<file path="config.mk">
export PLATFORM = ihp-sg13g2
export DESIGN_NAME = iter_mult_wb
export DESIGN_NICKNAME = d
export VERILOG_FILES = /design/src/rtl/iter_mult_wb_pkg.sv /design/src/rtl/iter_mult_datapath.sv /design/src/rtl/iter_mult_wb.sv
export SDC_FILE = /design/constraint.sdc
export NUM_CORES = 1
export LEC_CHECK = 0
export ABC_CLOCK_PERIOD_IN_PS = 2950
export BUFFER_PORTS_ARGS = -buffer_cell sg13g2_buf_2
export CAP_MARGIN = 0
export CORE_AREA = 18 18 205 208
export CTS_CLUSTER_DIAMETER = 80
export DETAILED_ROUTE_END_ITERATION = 8
export DIE_AREA = 0 0 223 226
export SYNTH_ARGS = -nofsm -noshare
export SYNTH_HDL_FRONTEND = slang
export SYNTH_SLANG_ARGS = --single-unit
</file>
<file path="constraint.sdc">
create_clock -name clk -period 2.95 [get_ports clk]
set_clock_uncertainty 0.15 [all_clocks]
set_input_delay 0.295 -clock clk [delete_from_list [all_inputs] [get_ports clk]]
set_output_delay 0.295 -clock clk [all_outputs]
set_load 0.005 [all_outputs]
</file>
<file path="src/rtl/iter_mult_wb_pkg.sv">
// Shared definitions for the iterative shift-add multiply / write-back stage.
// Holds the FSM state encoding, default widths and the N/Z flag positions
// as they sit in the cspr word.
package iter_mult_wb_pkg;

  localparam int unsigned DEF_DATA_W = 32;
  localparam int unsigned DEF_ADDR_W = 4;
  localparam int unsigned DEF_CNT_W  = 6;

  // N and Z positions within the 32-bit cspr word
  localparam int unsigned CSPR_N_BIT = 31;
  localparam int unsigned CSPR_Z_BIT = 30;

  typedef enum logic [1:0] {
    IDLE = 2'd0,
    MUL  = 2'd1,
    WB   = 2'd2
  } state_e;

  typedef struct packed {
    logic n;
    logic z;
  } nz_flags_t;

  // Place the N/Z flags at their cspr bit positions
  function automatic logic [31:0] cspr_place(input nz_flags_t f);
    logic [31:0] w;
    w             = '0;
    w[CSPR_N_BIT] = f.n;
    w[CSPR_Z_BIT] = f.z;
    return w;
  endfunction

  // Pull the N/Z flags back out of a cspr word
  function automatic nz_flags_t cspr_extract(input logic [31:0] w);
    nz_flags_t f;
    f.n = w[CSPR_N_BIT];
    f.z = w[CSPR_Z_BIT];
    return f;
  endfunction

endpackage

</file>
<file path="src/rtl/iter_mult_datapath.sv">
// Shift-add multiply datapath: accumulator, shifting multiplicand and
// multiplier, and iteration counter.
// Ports:
//   clk, rst_n     clock, async active-low reset
//   load_i         capture operands, clear acc and count
//   step_i         perform one multiplier-bit iteration
//   mcand_i        multiplicand operand
//   mplier_i       multiplier operand
//   acc_o          accumulated partial product (registered)
//   done_c_o       combinational: iteration finished, acc_o holds the product
// Build option: ITER_MULT_EARLY_TERM_EN ends iteration once no multiplier
// bits remain set.
module iter_mult_datapath #(
  parameter int unsigned DATA_W = 32,
  parameter int unsigned CNT_W  = 6
) (
  input  logic              clk,
  input  logic              rst_n,
  input  logic              load_i,
  input  logic              step_i,
  input  logic [DATA_W-1:0] mcand_i,
  input  logic [DATA_W-1:0] mplier_i,
  output logic [DATA_W-1:0] acc_o,
  output logic              done_c_o
);

  logic [DATA_W-1:0] acc_q,    acc_d;
  logic [DATA_W-1:0] mcand_q,  mcand_d;
  logic [DATA_W-1:0] mplier_q, mplier_d;
  logic [CNT_W-1:0]  count_q,  count_d;

  // Next-state: load has priority over step
  always_comb begin
    acc_d    = acc_q;
    mcand_d  = mcand_q;
    mplier_d = mplier_q;
    count_d  = count_q;
    if (load_i) begin
      acc_d    = '0;
      mcand_d  = mcand_i;
      mplier_d = mplier_i;
      count_d  = '0;
    end else if (step_i) begin
      acc_d    = acc_q + (mplier_q[0] ? mcand_q : '0);
      mcand_d  = mcand_q << 1;
      mplier_d = mplier_q >> 1;
      count_d  = count_q + CNT_W'(1);
    end
  end

  always_ff @(posedge clk or negedge rst_n) begin
    if (!rst_n) begin
      acc_q    <= '0;
      mcand_q  <= '0;
      mplier_q <= '0;
      count_q  <= '0;
    end else begin
      acc_q    <= acc_d;
      mcand_q  <= mcand_d;
      mplier_q <= mplier_d;
      count_q  <= count_d;
    end
  end

  // Finished after DATA_W steps; with early termination also once at least
  // one step has run and the shifted multiplier has no set bits left.
`ifdef ITER_MULT_EARLY_TERM_EN
  always_comb begin
    done_c_o = (count_q == CNT_W'(DATA_W)) ||
               ((count_q != '0) && (mplier_q == '0));
  end
`else
  always_comb begin
    done_c_o = (count_q == CNT_W'(DATA_W));
  end
`endif

  assign acc_o = acc_q;

endmodule

</file>
<file path="src/rtl/iter_mult_wb.sv">
// Sequential shift-add multiplier sitting between the register-file read
// ports and the write-back port. Accepts Rs/Rm plus a destination index,
// iterates one multiplier bit per clock, then holds a write-back request
// until the register file acknowledges it.
// Ports:
//   clk, rst_n            clock, async active-low reset
//   op_valid / op_ready   operand handshake (op_ready high only when idle)
//   rs_data, rm_data      multiplicand, multiplier
//   dest_addr             write-back register index
//   busy                  operation in flight (MUL or WB)
//   wb_req, wb_address,
//   wb_data, wb_ack       write-back request, index, low product bits, accept
//   flag_n, flag_z        N/Z of the last written product
// Build option: ITER_MULT_EARLY_TERM_EN shortens MUL to the highest set
// multiplier bit (minimum one iteration).
module iter_mult_wb
  import iter_mult_wb_pkg::*;
#(
  parameter int unsigned DATA_W = DEF_DATA_W,
  parameter int unsigned ADDR_W = DEF_ADDR_W,
  parameter int unsigned CNT_W  = DEF_CNT_W
) (
  input  logic              clk,
  input  logic              rst_n,
  input  logic              op_valid,
  output logic              op_ready,
  input  logic [DATA_W-1:0] rs_data,
  input  logic [DATA_W-1:0] rm_data,
  input  logic [ADDR_W-1:0] dest_addr,
  output logic              busy,
  output logic              wb_req,
  output logic [ADDR_W-1:0] wb_address,
  output logic [DATA_W-1:0] wb_data,
  input  logic              wb_ack,
  output logic              flag_n,
  output logic              flag_z
);

  state_e            state_q,    state_d;
  logic              op_ready_q, op_ready_d;
  logic              busy_q,     busy_d;
  logic              wb_req_q,   wb_req_d;
  logic [ADDR_W-1:0] wb_addr_q,  wb_addr_d;
  logic [DATA_W-1:0] wb_data_q,  wb_data_d;
  nz_flags_t         flags_q,    flags_d;

  logic              dp_load;
  logic              dp_step;
  logic [DATA_W-1:0] dp_acc;
  logic              dp_done_c;

  iter_mult_datapath #(
    .DATA_W (DATA_W),
    .CNT_W  (CNT_W)
  ) u_datapath (
    .clk      (clk),
    .rst_n    (rst_n),
    .load_i   (dp_load),
    .step_i   (dp_step),
    .mcand_i  (rs_data),
    .mplier_i (rm_data),
    .acc_o    (dp_acc),
    .done_c_o (dp_done_c)
  );

  // Next-state and registered-output logic
  always_comb begin
    state_d    = state_q;
    op_ready_d = op_ready_q;
    busy_d     = busy_q;
    wb_req_d   = wb_req_q;
    wb_addr_d  = wb_addr_q;
    wb_data_d  = wb_data_q;
    flags_d    = flags_q;
    dp_load    = 1'b0;
    dp_step    = 1'b0;

    unique case (state_q)
      IDLE: begin
        if (op_valid) begin
          dp_load    = 1'b1;
          wb_addr_d  = dest_addr;
          op_ready_d = 1'b0;
          busy_d     = 1'b1;
          state_d    = MUL;
        end
      end
      MUL: begin
        // Product is complete once the datapath reports done; otherwise iterate
        if (dp_done_c) begin
          wb_data_d = dp_acc;
          wb_req_d  = 1'b1;
          state_d   = WB;
        end else begin
          dp_step = 1'b1;
        end
      end
      WB: begin
        if (wb_ack) begin
          wb_req_d   = 1'b0;
          flags_d.n  = wb_data_q[DATA_W-1];
          flags_d.z  = (wb_data_q == '0);
          busy_d     = 1'b0;
          op_ready_d = 1'b1;
          state_d    = IDLE;
        end
      end
      default: begin
        wb_req_d   = 1'b0;
        busy_d     = 1'b0;
        op_ready_d = 1'b1;
        state_d    = IDLE;
      end
    endcase
  end

  always_ff @(posedge clk or negedge rst_n) begin
    if (!rst_n) begin
      state_q    <= IDLE;
      op_ready_q <= 1'b1;
      busy_q     <= 1'b0;
      wb_req_q   <= 1'b0;
      wb_addr_q  <= '0;
      wb_data_q  <= '0;
      flags_q    <= '0;
    end else begin
      state_q    <= state_d;
      op_ready_q <= op_ready_d;
      busy_q     <= busy_d;
      wb_req_q   <= wb_req_d;
      wb_addr_q  <= wb_addr_d;
      wb_data_q  <= wb_data_d;
      flags_q    <= flags_d;
    end
  end

  assign op_ready   = op_ready_q;
  assign busy       = busy_q;
  assign wb_req     = wb_req_q;
  assign wb_address = wb_addr_q;
  assign wb_data    = wb_data_q;
  assign flag_n     = flags_q.n;
  assign flag_z     = flags_q.z;

endmodule

</file>
==> results of run 1 <==
## metrics by stage
| step | instance area [um2] | setup slack [ps] | hold WS (ps) | util |
|---|---|---|---|---|
| after CTS | 19400 | 51.1 | 51.4 | 0.549 |
| after floorplan | 15500 | 284 | 118 | - |
| after global routing | 19600 | -48.3 | 59.3 | 0.556 |
| final | 19600 | 115 | 68.8 | 0.556 |
| after global placement | 16600 | 104 | 129 | 0.472 |
| after detailed placement | 16600 | 4.38 | 134 | 0.472 |
## layer usage
| layer | global-route usage | routed length [um] | vias up | share of wire |
|---|---|---|---|---|
| Metal1 | - | - | 4319 | - |
| Metal2 | 0.223 | 18300 | 3707 | 0.53 |
| Metal3 | 0.146 | 15300 | 172 | 0.44 |
| Metal4 | 0.00120 | 922 | 0 | 0.027 |
| Metal5 | 0 | 0 | - | 0 |
## kinds of logic (layout without fill, tap and decap cells)
family | count (synthesis) | count (layout) | synth area share
and+or+nand+nor | 371 | 371 | 0.202
DFF | 145 | 145 | 0.458
buffers and inverters | 156 | 452 | 0.0700
AOI/OAI and AO/OA | 311 | 311 | 0.197
muxes | 29 | 29 | 0.0340
xor gates and xnor gates | 41 | 41 | 0.0384
## synth_stat cells
cell type / instances
nor2_2: 2
nor2_1: 64
inv_1: 51
xor2_1: 15
a22oi_1: 41
or2_1: 10
and4_1: 4
or3_1: 3
a221oi_1: 14
a21oi_2: 2
and3_2: 1
nor3_2: 1
buf_1: 92
nand3_1: 39
xnor2_1: 26
a21oi_1: 71
a21o_1: 19
nor4_1: 15
mux2_1: 29
nand3b_1: 3
nor3_1: 19
nand4_1: 8
or4_1: 3
nand2_1: 132
and2_1: 42
and3_1: 3
o21ai_1: 164
nand2b_1: 8
buf_4: 4
nor2b_1: 14
buf_2: 9
dfrbpq_1: 145
## final timing paths
kind / from / to / slack (ps)
min in group clk: op_valid / busy / 70
max in group asynchronous: rst_n / u_datapath.mplier_q[19] / 1810
max reg2reg: u_datapath.mplier_q[0] / u_datapath.acc_o[30] / 120
min: rst_n / u_datapath.mcand_q[26] / 70
min reg2reg: u_datapath.mplier_q[31] / u_datapath.mplier_q[31] / 140
max: u_datapath.mplier_q[0] / u_datapath.acc_o[30] / 120
## timing repair
action | in CTS | in global routing
setup buffers | 1 | 26
endpoints found under the setup margin | 1 | 5
pin swaps | 1 | 23
cloned | 0 | 0
hold buffers | 69 | 0
resized for setup | 0 | 18
endpoints found under the hold margin | 70 | 0
## report_power, final
part	total (W)	switching, W	internal (W)
registers	0.00422	0.000493	0.00373
clock network	0.00235	0.000724	0.00162
logic	0.00289	0.00166	0.00123
## layout make-up
type                            instances  area (um2)
Timing Repair Buffer                  337        3300
Fill cell                            1957       15700
Inverter                               51         278
Clock buffer                           49        1500
Multi-Input combinational cell        752        7340
Sequential cell                       145        7120
Clock inverter                         15        81.6
## worst max-delay path: cells and delay by family, from the launching register on
kind / cells / cell delay (ps)
AO/OA/AOI/OAI: 9 / 830
buffers and inverters: 4 / 500
XOR/XNOR: 1 / 110
flip-flops: 1 / 210
AND/OR/NAND/NOR: 7 / 900
## registers in the layout, summed over array words and instances (netlist names)
register and flops:
u_datapath.acc_o 32, u_datapath.mcand_q 32, u_datapath.mplier_q 32, wb_data 32, u_datapath.count_q 6, wb_address 4
state_q 2, busy 1, flag_n 1, flag_z 1, op_ready 1, wb_req 1
==> impl_results.md, run 1 <==
- Clk buf depth: 3
- Sink Count: 145
- Core area: 35,300 um2
- Overall Power: 0.00946 W
- DRT Pass-1 Iters: 5
- Tap Count: 0
- Synth warn: 1
- Post-route DRC: 0
- CP Launch Type: flip-flop
- Final TNS setup: 0 ps
- Final Non-Filler Cells: 1,349
- Slowest-stage cell, CP: dfrbpq_1
- Share of the synthesized area in the top cell type: 0.458
- Actual slew at the worst max-slew pin: 492 ps
- Die area: 50,400 um2
- Pins over their fanout limit: 1
- Root buffer cell: buf_8
- Commonest cells after routing, fill and taps aside: o21ai_1, buf_1, dfrbpq_1
- CP Class: reg -> reg
- Critical Path AT: 2920 ps
- Max Fclk: 353 MHz
- Mapped Avg Cell Area: 14.7 um2
- Reg clk slew, reported paths: 30 ps
- R2R cell count: 21
- I/O pin count: 113
- Remaining Overflow, GRT: 0
- Global-route usage over all layers: 0.0906
- Initial core utilization: 0.439
- Latest clock arrival within the worst-skew pair: 370 ps
- Worst Hold Class: in -> async
- Crit. End Element: flip-flop
- Leak pwr: 1110 nW
- Dpl hpwl: 26.0 mm
- Hold Vio Cnt, Final: 0
- Failing checks: max-fanout violations
- Setup violators final: 0
- Max-Cap Viols: 0
- Final period util: 0.961
- Num CTS Buffers: 49
- Global-route wire length before repair: 54.2 mm
- Antenna viol nets, final: 0
- CTS tree: done
- ANT cells: 0
- RSZ-0062 raised after global routing: yes
- IO buf count: 112
- Iteration-0 DRC Markers: 437
- Die span in x: 223 um
- Critical Path RT: 3040 ps
- Total Wirelength: 34.6 mm
- #FFs+latches synth: 145
- Worst-path cell chain: buf_2 -> o21ai_1 -> nand3_1 -> nand3_1 -> and4_1 -> a221oi_1 -> buf_2 -> a21oi_2 -> nor2_2 -> a21oi_1 -> nor3_2 -> o21ai_1 -> buf_2 -> o21ai_1 -> nand4_1 -> buf_2 -> o21ai_1 -> a22oi_1 -> or3_1 -> xor2_1 -> o21ai_1
- CTS H-tree lvls: 5
- Site row count: 50
- Commonest non-fill, non-tap cell in the layout: o21ai_1
- Crit path top cell by count: o21ai_1
- Number of global-route vias before repair: 8,319
- Layout area overhead: 26.6%
- Synthesized area: 15,500 um2
- Synth cell types: 32
- Min Tclk post-route: 2830 ps
- Final RePlAce weighted congestion: 0.522
- Routed len/inst: 25.6 um
- Syn_nets: 1,125
- Avg Vias per Cell: 6.08
- Synthesized netlist cell count: 1,053
- Share of layout cells above drive strength 1: 0.140
- Slew margin rel.: 0.804
- Slew Limit Fails: 0
- Antenna violations before repair: 0
- Largest net degree at the start of global routing: 17
- DR vias: 8,198
- DP Cell Count: 1,189
- Post-synthesis sequential area ratio: 0.458
- Area contributors post-synth: dfrbpq_1, o21ai_1, nand2_1
- Die extent in y: 226 um
- Final nets: 1,408
- Yosys top cell by area: dfrbpq_1
- PD cells: 482 nW/um2
- CP max stage delay: 210 ps
- Status: complete, but fails checks
- Maximum vdd drop: 10.5 mV
- CP max FO: 8
(Power assumes the default switching activity.)
==> run 2: changes to the inputs <==
--- a/config.mk
+++ b/config.mk
@@ -7,11 +7,11 @@
 export LEC_CHECK = 0
 export ABC_CLOCK_PERIOD_IN_PS = 2950
 export BUFFER_PORTS_ARGS = -buffer_cell sg13g2_buf_2
-export CAP_MARGIN = 0
 export CORE_AREA = 18 18 205 208
 export CTS_CLUSTER_DIAMETER = 80
 export DETAILED_ROUTE_END_ITERATION = 8
 export DIE_AREA = 0 0 223 226
+export PLACE_DENSITY = 0.67
 export SYNTH_ARGS = -nofsm -noshare
 export SYNTH_HDL_FRONTEND = slang
 export SYNTH_SLANG_ARGS = --single-unit
==> impl_results.md, run 2 (synthesized netlist as in run 1, its figures left out) <==
- Status: complete, but fails checks
- Failing checks: max-fanout violations
- CP Launch Type: flip-flop
- Pins over their fanout limit: 1 (unchanged)
- Total Wirelength: 35.0 mm (+1.4%)
- Antenna viol nets, final: 0 (unchanged)
- Min Tclk post-route: 2870 ps (+32.4 ps)
- Remaining Overflow, GRT: 0 (unchanged)
- Slew margin rel.: 0.814 (+0.0104)
- Global-route wire length before repair: 53.6 mm (-1.0%)
- Metal2 WL: 18.6 mm (+1.3%)
- CTS tree: done
- Highest routed layer: Metal5
- Post-route DRC: 0 (unchanged)
- Initial core utilization: 0.439 (unchanged)
- Final TNS setup: 0 ps (unchanged)
- ANT cells: 0 (unchanged)
- Num CTS Buffers: 49 (unchanged)
- Commonest cells after routing, fill and taps aside: o21ai_1, buf_1, nand2_1, dfrbpq_1, buf_2
- RSZ-0062 raised after global routing: yes
- Global-route usage over all layers: 0.0894 (-0.00128)
- Avg Vias per Cell: 6.16 (+1.4%)
- Number of global-route vias before repair: 8,131 (-2.3%)
- Root buffer cell: buf_8
- Die area: 50,400 um2 (unchanged)
- Iteration-0 DRC Markers: 547 (+25%)
- Slew Limit Fails: 0 (unchanged)
- CP Class: reg -> reg
- Critical Path AT: 2950 ps (+30 ps)
- Share of layout cells above drive strength 1: 0.153 (+0.0125)
- Max-Cap Viols: 0 (unchanged)
- Metal3 routed WL: 15.1 mm (-1.2%)
- Actual slew at the worst max-slew pin: 466 ps (-26.2 ps)
- Routed wl Metal4: 1.35 mm (+47%)
- CP bufs+invs: 4 (unchanged)
- IO buf count: 112 (unchanged)
- Largest net degree at the start of global routing: 17 (unchanged)
- Reg clk slew, reported paths: 20 ps (about the same)
- Die extent in y: 226 um (unchanged)
- CP delay by family, top: compound AO/OA/AOI/OAI gates
- Max Fclk: 349 MHz (-1.1%)
- Commonest non-fill, non-tap cell in the layout: o21ai_1
- Worst-path cell chain: buf_8 -> o21ai_1 -> nand3_1 -> nand3_1 -> and4_1 -> a221oi_1 -> buf_2 -> a21oi_2 -> nor2_2 -> a221oi_1 -> nor3_2 -> o21ai_1 -> o21ai_1 -> nand4_1 -> buf_2 -> o21ai_1 -> a22oi_1 -> buf_1 -> nor4_1 -> a221oi_1 -> o21ai_1
- Final period util: 0.972 (+0.0110)
- Fill count: 1,960 (+0.15%)
- Post-Route Utilization: 0.559 (+0.00298)
- Site row count: 50 (unchanged)
- Clock power share: 0.245 (-0.003)
- DRT Pass-1 Iters: 5 (unchanged)
- Critical Path RT: 3030 ps (about the same)
- Dpl hpwl: 26.0 mm (-0.19%)
- Worst Hold Class: in -> reg
- Leak pwr: 1100 nW (-0.53%)
- Slowest-stage cell, CP: dfrbpq_2
- Internal power: 0.00662 W (+0.65%)
- Combinational power share: 0.310 (+0.004)
- Final RePlAce weighted congestion: 0.531 (+1.8%)
- CP max stage delay: 230 ps (+20 ps)
- Antenna violations before repair: 0 (unchanged)
- Die span in x: 223 um (unchanged)
- PD cells: 484 nW/um2 (+0.43%)
- Core area: 35,300 um2 (unchanged)
- Clk buf depth: 3 (unchanged)
- Latest clock arrival within the worst-skew pair: 370 ps (about the same)
- Final nets: 1,409 (+0.071%)
- I/O pin count: 113 (unchanged)
- Routed len/inst: 26.0 um (+1.3%)
- CP max FO: 6 (-2)
- Crit path top cell by count: o21ai_1
- Sink Count: 145 (unchanged)
- Sequential Power Share: 0.445 (about the same)
- Hold Vio Cnt, Final: 0 (unchanged)
- Switch share: 0.307 (+0.00219)
- Setup violators final: 0 (unchanged)
- Layout area overhead: 27.3%
- CTS H-tree lvls: 5 (unchanged)
- Tap Count: 0 (unchanged)
- Crit. End Element: flip-flop
- Maximum vdd drop: 8.57 mV (-18%)
- P_sw: 0.00293 W (+1.7%)
- DR vias: 8,320 (+1.5%)
[run 2: metrics by stage]
step / cells / worst slack (ps) / hold WS (ps) / power [W] / instance area, um2
final: 1350 / 82.9 / 10.4 / 0.00955 / 19700
after global routing: 1350 / -125 / 14.9 / 0.0101 / 19700
after CTS: 1319 / 12.4 / 3.81 / 0.00939 / 19300
after detailed placement: 1185 / -31.3 / 139 / 0.00698 / 16600
after global placement: 1185 / 84.6 / 129 / 0.00691 / 16600
after floorplan: 1053 / 284 / 118 / 0.00612 / 15500
[run 2: what timing repair did]
| item | CTS | global route |
|---|---|---|
| gates cloned | 0 | 0 |
| hold endpoints to repair | 69 | 2 |
| setup buffers | 2 | 31 |
| resized for setup | 0 | 39 |
| setup endpoints to repair | 2 | 4 |
| pin swaps | 1 | 34 |
| hold buffers | 68 | 1 |
[run 2: final timing paths]
path / endpoint / from / depth (start not counted) / slack (ps)
setup reg to reg: u_datapath.acc_o[30] / u_datapath.mcand_q[12] / 21 / 80
max in group asynchronous: wb_data[12] / rst_n / 6 / 1420
hold / removal: u_datapath.mcand_q[29] / rs_data[29] / 3 / 10
setup / recovery: u_datapath.acc_o[30] / u_datapath.mcand_q[12] / 21 / 80
min in group asynchronous: wb_data[30] / rst_n / 2 / 380
hold reg to reg: u_datapath.mplier_q[31] / u_datapath.mplier_q[31] / 2 / 150
[run 2: final cells by class]
type	count	area, um2	area share
flip-flops and latches	145	7130	0.361
repair buffers	338	3380	0.171
clock buffers	49	1500	0.0763
clock inverters	15	81.6	0.00414
multi-input cells	752	7350	0.373
inverters	51	281	0.0143
[run 2: power by group through the flow]
stage | Clock (W) | Combinational (W) | Sequential (W)
2_1_floorplan | 0 | 0.00221 | 0.00391
3_3_place_gp | 0 | 0.00268 | 0.00423
3_5_place_dp | 0 | 0.00273 | 0.00424
4_1_cts | 0.00235 | 0.00281 | 0.00423
5_1_grt | 0.00244 | 0.00330 | 0.00433
6_report | 0.00234 | 0.00296 | 0.00425
[run 2: worst min-delay path, cell delays in order]
cell	delay, ps
buf_2	50
a22oi_1	60
o21ai_1	50
[run 2: layer usage]
metal / GRT usage / vias up
Metal2: 0.222 / 3775
Metal5: 0 / -
Metal1: - / 4301
Metal3: 0.142 / 236
Metal4: 0.000512 / 8
==> run 3: changes to the inputs <==
--- a/config.mk
+++ b/config.mk
@@ -5,7 +5,7 @@
 export SDC_FILE = /design/constraint.sdc
 export NUM_CORES = 1
 export LEC_CHECK = 0
-export ABC_CLOCK_PERIOD_IN_PS = 2950
+export ABC_CLOCK_PERIOD_IN_PS = 2800
 export BUFFER_PORTS_ARGS = -buffer_cell sg13g2_buf_2
 export CORE_AREA = 18 18 205 208
 export CTS_CLUSTER_DIAMETER = 80
==> constraint.sdc (replaced) <==
create_clock -name clk -period 2.8 [get_ports clk]
set_clock_uncertainty 0.15 [all_clocks]
set_input_delay 0.28 -clock clk [delete_from_list [all_inputs] [get_ports clk]]
set_output_delay 0.28 -clock clk [all_outputs]
set_load 0.005 [all_outputs]
==> impl_results.md, run 3 (synthesized netlist as in run 1, its figures left out) <==
- Largest net degree at the start of global routing: 17 (unchanged)
- DR vias: 8,317 (-0.036%)
- Number of global-route vias before repair: 8,281 (+1.8%)
- Commonest cells after routing, fill and taps aside: o21ai_1, buf_1, dfrbpq_1
- Hold Vio Cnt, Final: 0 (unchanged)
- Root buffer cell: buf_8
- Hold slack final: 6.75 ps (-3.61 ps)
- Status: complete, but fails checks
- Num CTS Buffers: 49 (unchanged)
- Die span in x: 223 um (unchanged)
- Final nets: 1,418 (+0.64%)
- Place WS: -22.6 ps (+8.78 ps)
- R2r startpoint: u_datapath.mcand_q[5]
- DRT Pass-1 Iters: 5 (unchanged)
- Remaining Overflow, GRT: 0 (unchanged)
- Setup violators final: 2 (+2)
- Avg Vias per Cell: 6.12 (-0.70%)
- I/O pin count: 113 (unchanged)
- Max-Cap Viols: 0 (unchanged)
- RSZ-0062 raised after global routing: yes
- Die area: 50,400 um2 (unchanged)
- Iteration-0 DRC Markers: 507 (-7.3%)
- Slew margin rel.: 0.819 (+0.00473)
- Clk buf depth: 3 (unchanged)
- DP Cell Count: 1,204 (+1.6%)
- Maximum vdd drop: 9.78 mV (+14%)
- Failing checks: max-fanout violations, negative setup slack
- Min Tclk post-route: 2830 ps (-37.0 ps)
- Share of layout cells above drive strength 1: 0.147 (-0.00543)
- Global-route usage over all layers: 0.0897 (+0.000307)
- Layout area overhead: 27.6%
- Worst Hold Class: in -> async
- Commonest non-fill, non-tap cell in the layout: o21ai_1
- Global-route wire length before repair: 53.6 mm (about the same)
- PD cells: 508 nW/um2 (+4.9%)
- Die extent in y: 226 um (unchanged)
- Crit. End Element: flip-flop
- Latest clock arrival within the worst-skew pair: 370 ps (about the same)
- CP Launch Type: flip-flop
- Final TNS setup: -48.9 ps (-48.9 ps)
- Metal2 WL: 18.1 mm (-2.6%)
- CTS H-tree lvls: 5 (unchanged)
- Pins over their fanout limit: 1 (unchanged)
- IO buf count: 112 (unchanged)
- Dpl hpwl: 26.0 mm (-0.12%)
- Worst Setup SP: u_datapath.mcand_q[5]
- Critical Path AT: 2930 ps (-20 ps)
- Tap Count: 0 (unchanged)
- Total Wirelength: 34.5 mm (-1.5%)
- Routed len/inst: 25.4 um (-2.1%)
- CTS tree: done
- Final RePlAce weighted congestion: 0.530 (-0.28%)
- Antenna viol nets, final: 0 (unchanged)
- CP Class: reg -> reg
- Final period util: 1.01 (+0.0388)
- Critical Path RT: 2900 ps (-130 ps)
- CP max FO: 5 (-1)
- Slack of the critical path: -30.1 ps (-113 ps)
- Metal3 routed WL: 15.1 mm (about the same)
- Reg clk slew, reported paths: 30 ps (about the same)
- Antenna violations before repair: 0 (unchanged)
- R2R Setup Slk: -30 ps (-110 ps)
- Routed wl Metal4: 1.30 mm (-3.6%)
- Slew Limit Fails: 0 (unchanged)
- Core area: 35,300 um2 (unchanged)
- Sink Count: 145 (unchanged)
- Final Non-Filler Cells: 1,359 (+0.67%)
- Post-route DRC: 0 (unchanged)
- Actual slew at the worst max-slew pin: 454 ps (-11.9 ps)
- Initial core utilization: 0.439 (unchanged)
- Fill count: 1,951 (-0.46%)
- Site row count: 50 (unchanged)
- ANT cells: 0 (unchanged)
- Max Fclk: 353 MHz (+1.3%)
- Leak pwr: 1110 nW (+0.18%)
## run 3: cell count changes in the layout (fill, tap and decap cells not counted), moves of 2 or more
| cell | before | now |
|---|---|---|
| inv_2 | 2 | 0 |
| nand2_2 | 1 | 3 |
| buf_1 | 143 | 155 |
| buf_4 | 2 | 0 |
| dfrbpq_2 | 14 | 12 |
| buf_2 | 120 | 118 |
| nand2_1 | 131 | 129 |
| dfrbpq_1 | 131 | 133 |
| inv_1 | 64 | 66 |
## run 3: final timing paths
check                                                to  cells past startpoint
worst max register to register     u_datapath.acc_o[30]                     21
max in group asynchronous        u_datapath.mcand_q[13]                      4
min in group clk                                   busy                      4
worst min-delay path                      wb_address[3]                      1
worst min register to register  u_datapath.mplier_q[31]                      2
worst max-delay path               u_datapath.acc_o[30]                     21
## run 3: report_power, final
part,internal [W],switching [W]
logic,0.00135,0.00178
clock network,0.00171,0.000757
registers,0.00393,0.000523
## run 3: cell type report
cell class	count	area [um2]	share of cell area
repair buffers	347	3440	0.174
inverters	51	278	0.0140
flip-flops and latches	145	7130	0.360
clock buffers	49	1500	0.0760
clock inverters	15	81.6	0.00413
multi-input cells	752	7350	0.372
## run 3: worst max-delay path, cell delays in order, from the launching register on
cell,delay (ps)
dfrbpq_2,190
and2_2,100
a221oi_1,200
buf_1,120
buf_2,80
nand2_2,50
o21ai_1,120
a221oi_1,120
buf_2,120
o21ai_1,60
nand2_2,100
a221oi_1,230
nor3_2,80
o21ai_1,190
o21ai_1,110
nand4_1,60
buf_2,100
o21ai_1,90
a21oi_1,130
or3_1,140
xor2_1,110
o21ai_1,70
## run 3: timing repair
action                                  in CTS  in global routing
setup buffers                                3                 20
endpoints found under the setup margin       1                  5
hold buffers                                69                  0
endpoints found under the hold margin       70                  0
pin swaps                                    3                 36
gates resized for setup                      1                 36
## run 3: metal layers
layer / vias to the layer above / GRT usage / part of all wire
Metal1: 4327 / - / -
Metal2: 3767 / 0.222 / 0.52
Metal3: 220 / 0.143 / 0.44
Metal4: 3 / 0.000854 / 0.038
Metal5: - / 0 / 0.00049
## run 3: through the flow
| step | utilization | total power (W) | cell area [um2] |
|---|---|---|---|
| after floorplan | - | 0.00645 | 15500 |
| after global placement | 0.475 | 0.00732 | 16800 |
| after CTS | 0.553 | 0.00993 | 19500 |
| after global routing | 0.561 | 0.0106 | 19800 |
| final | 0.561 | 0.0101 | 19800 |
| after detailed placement | 0.475 | 0.00738 | 16800 |
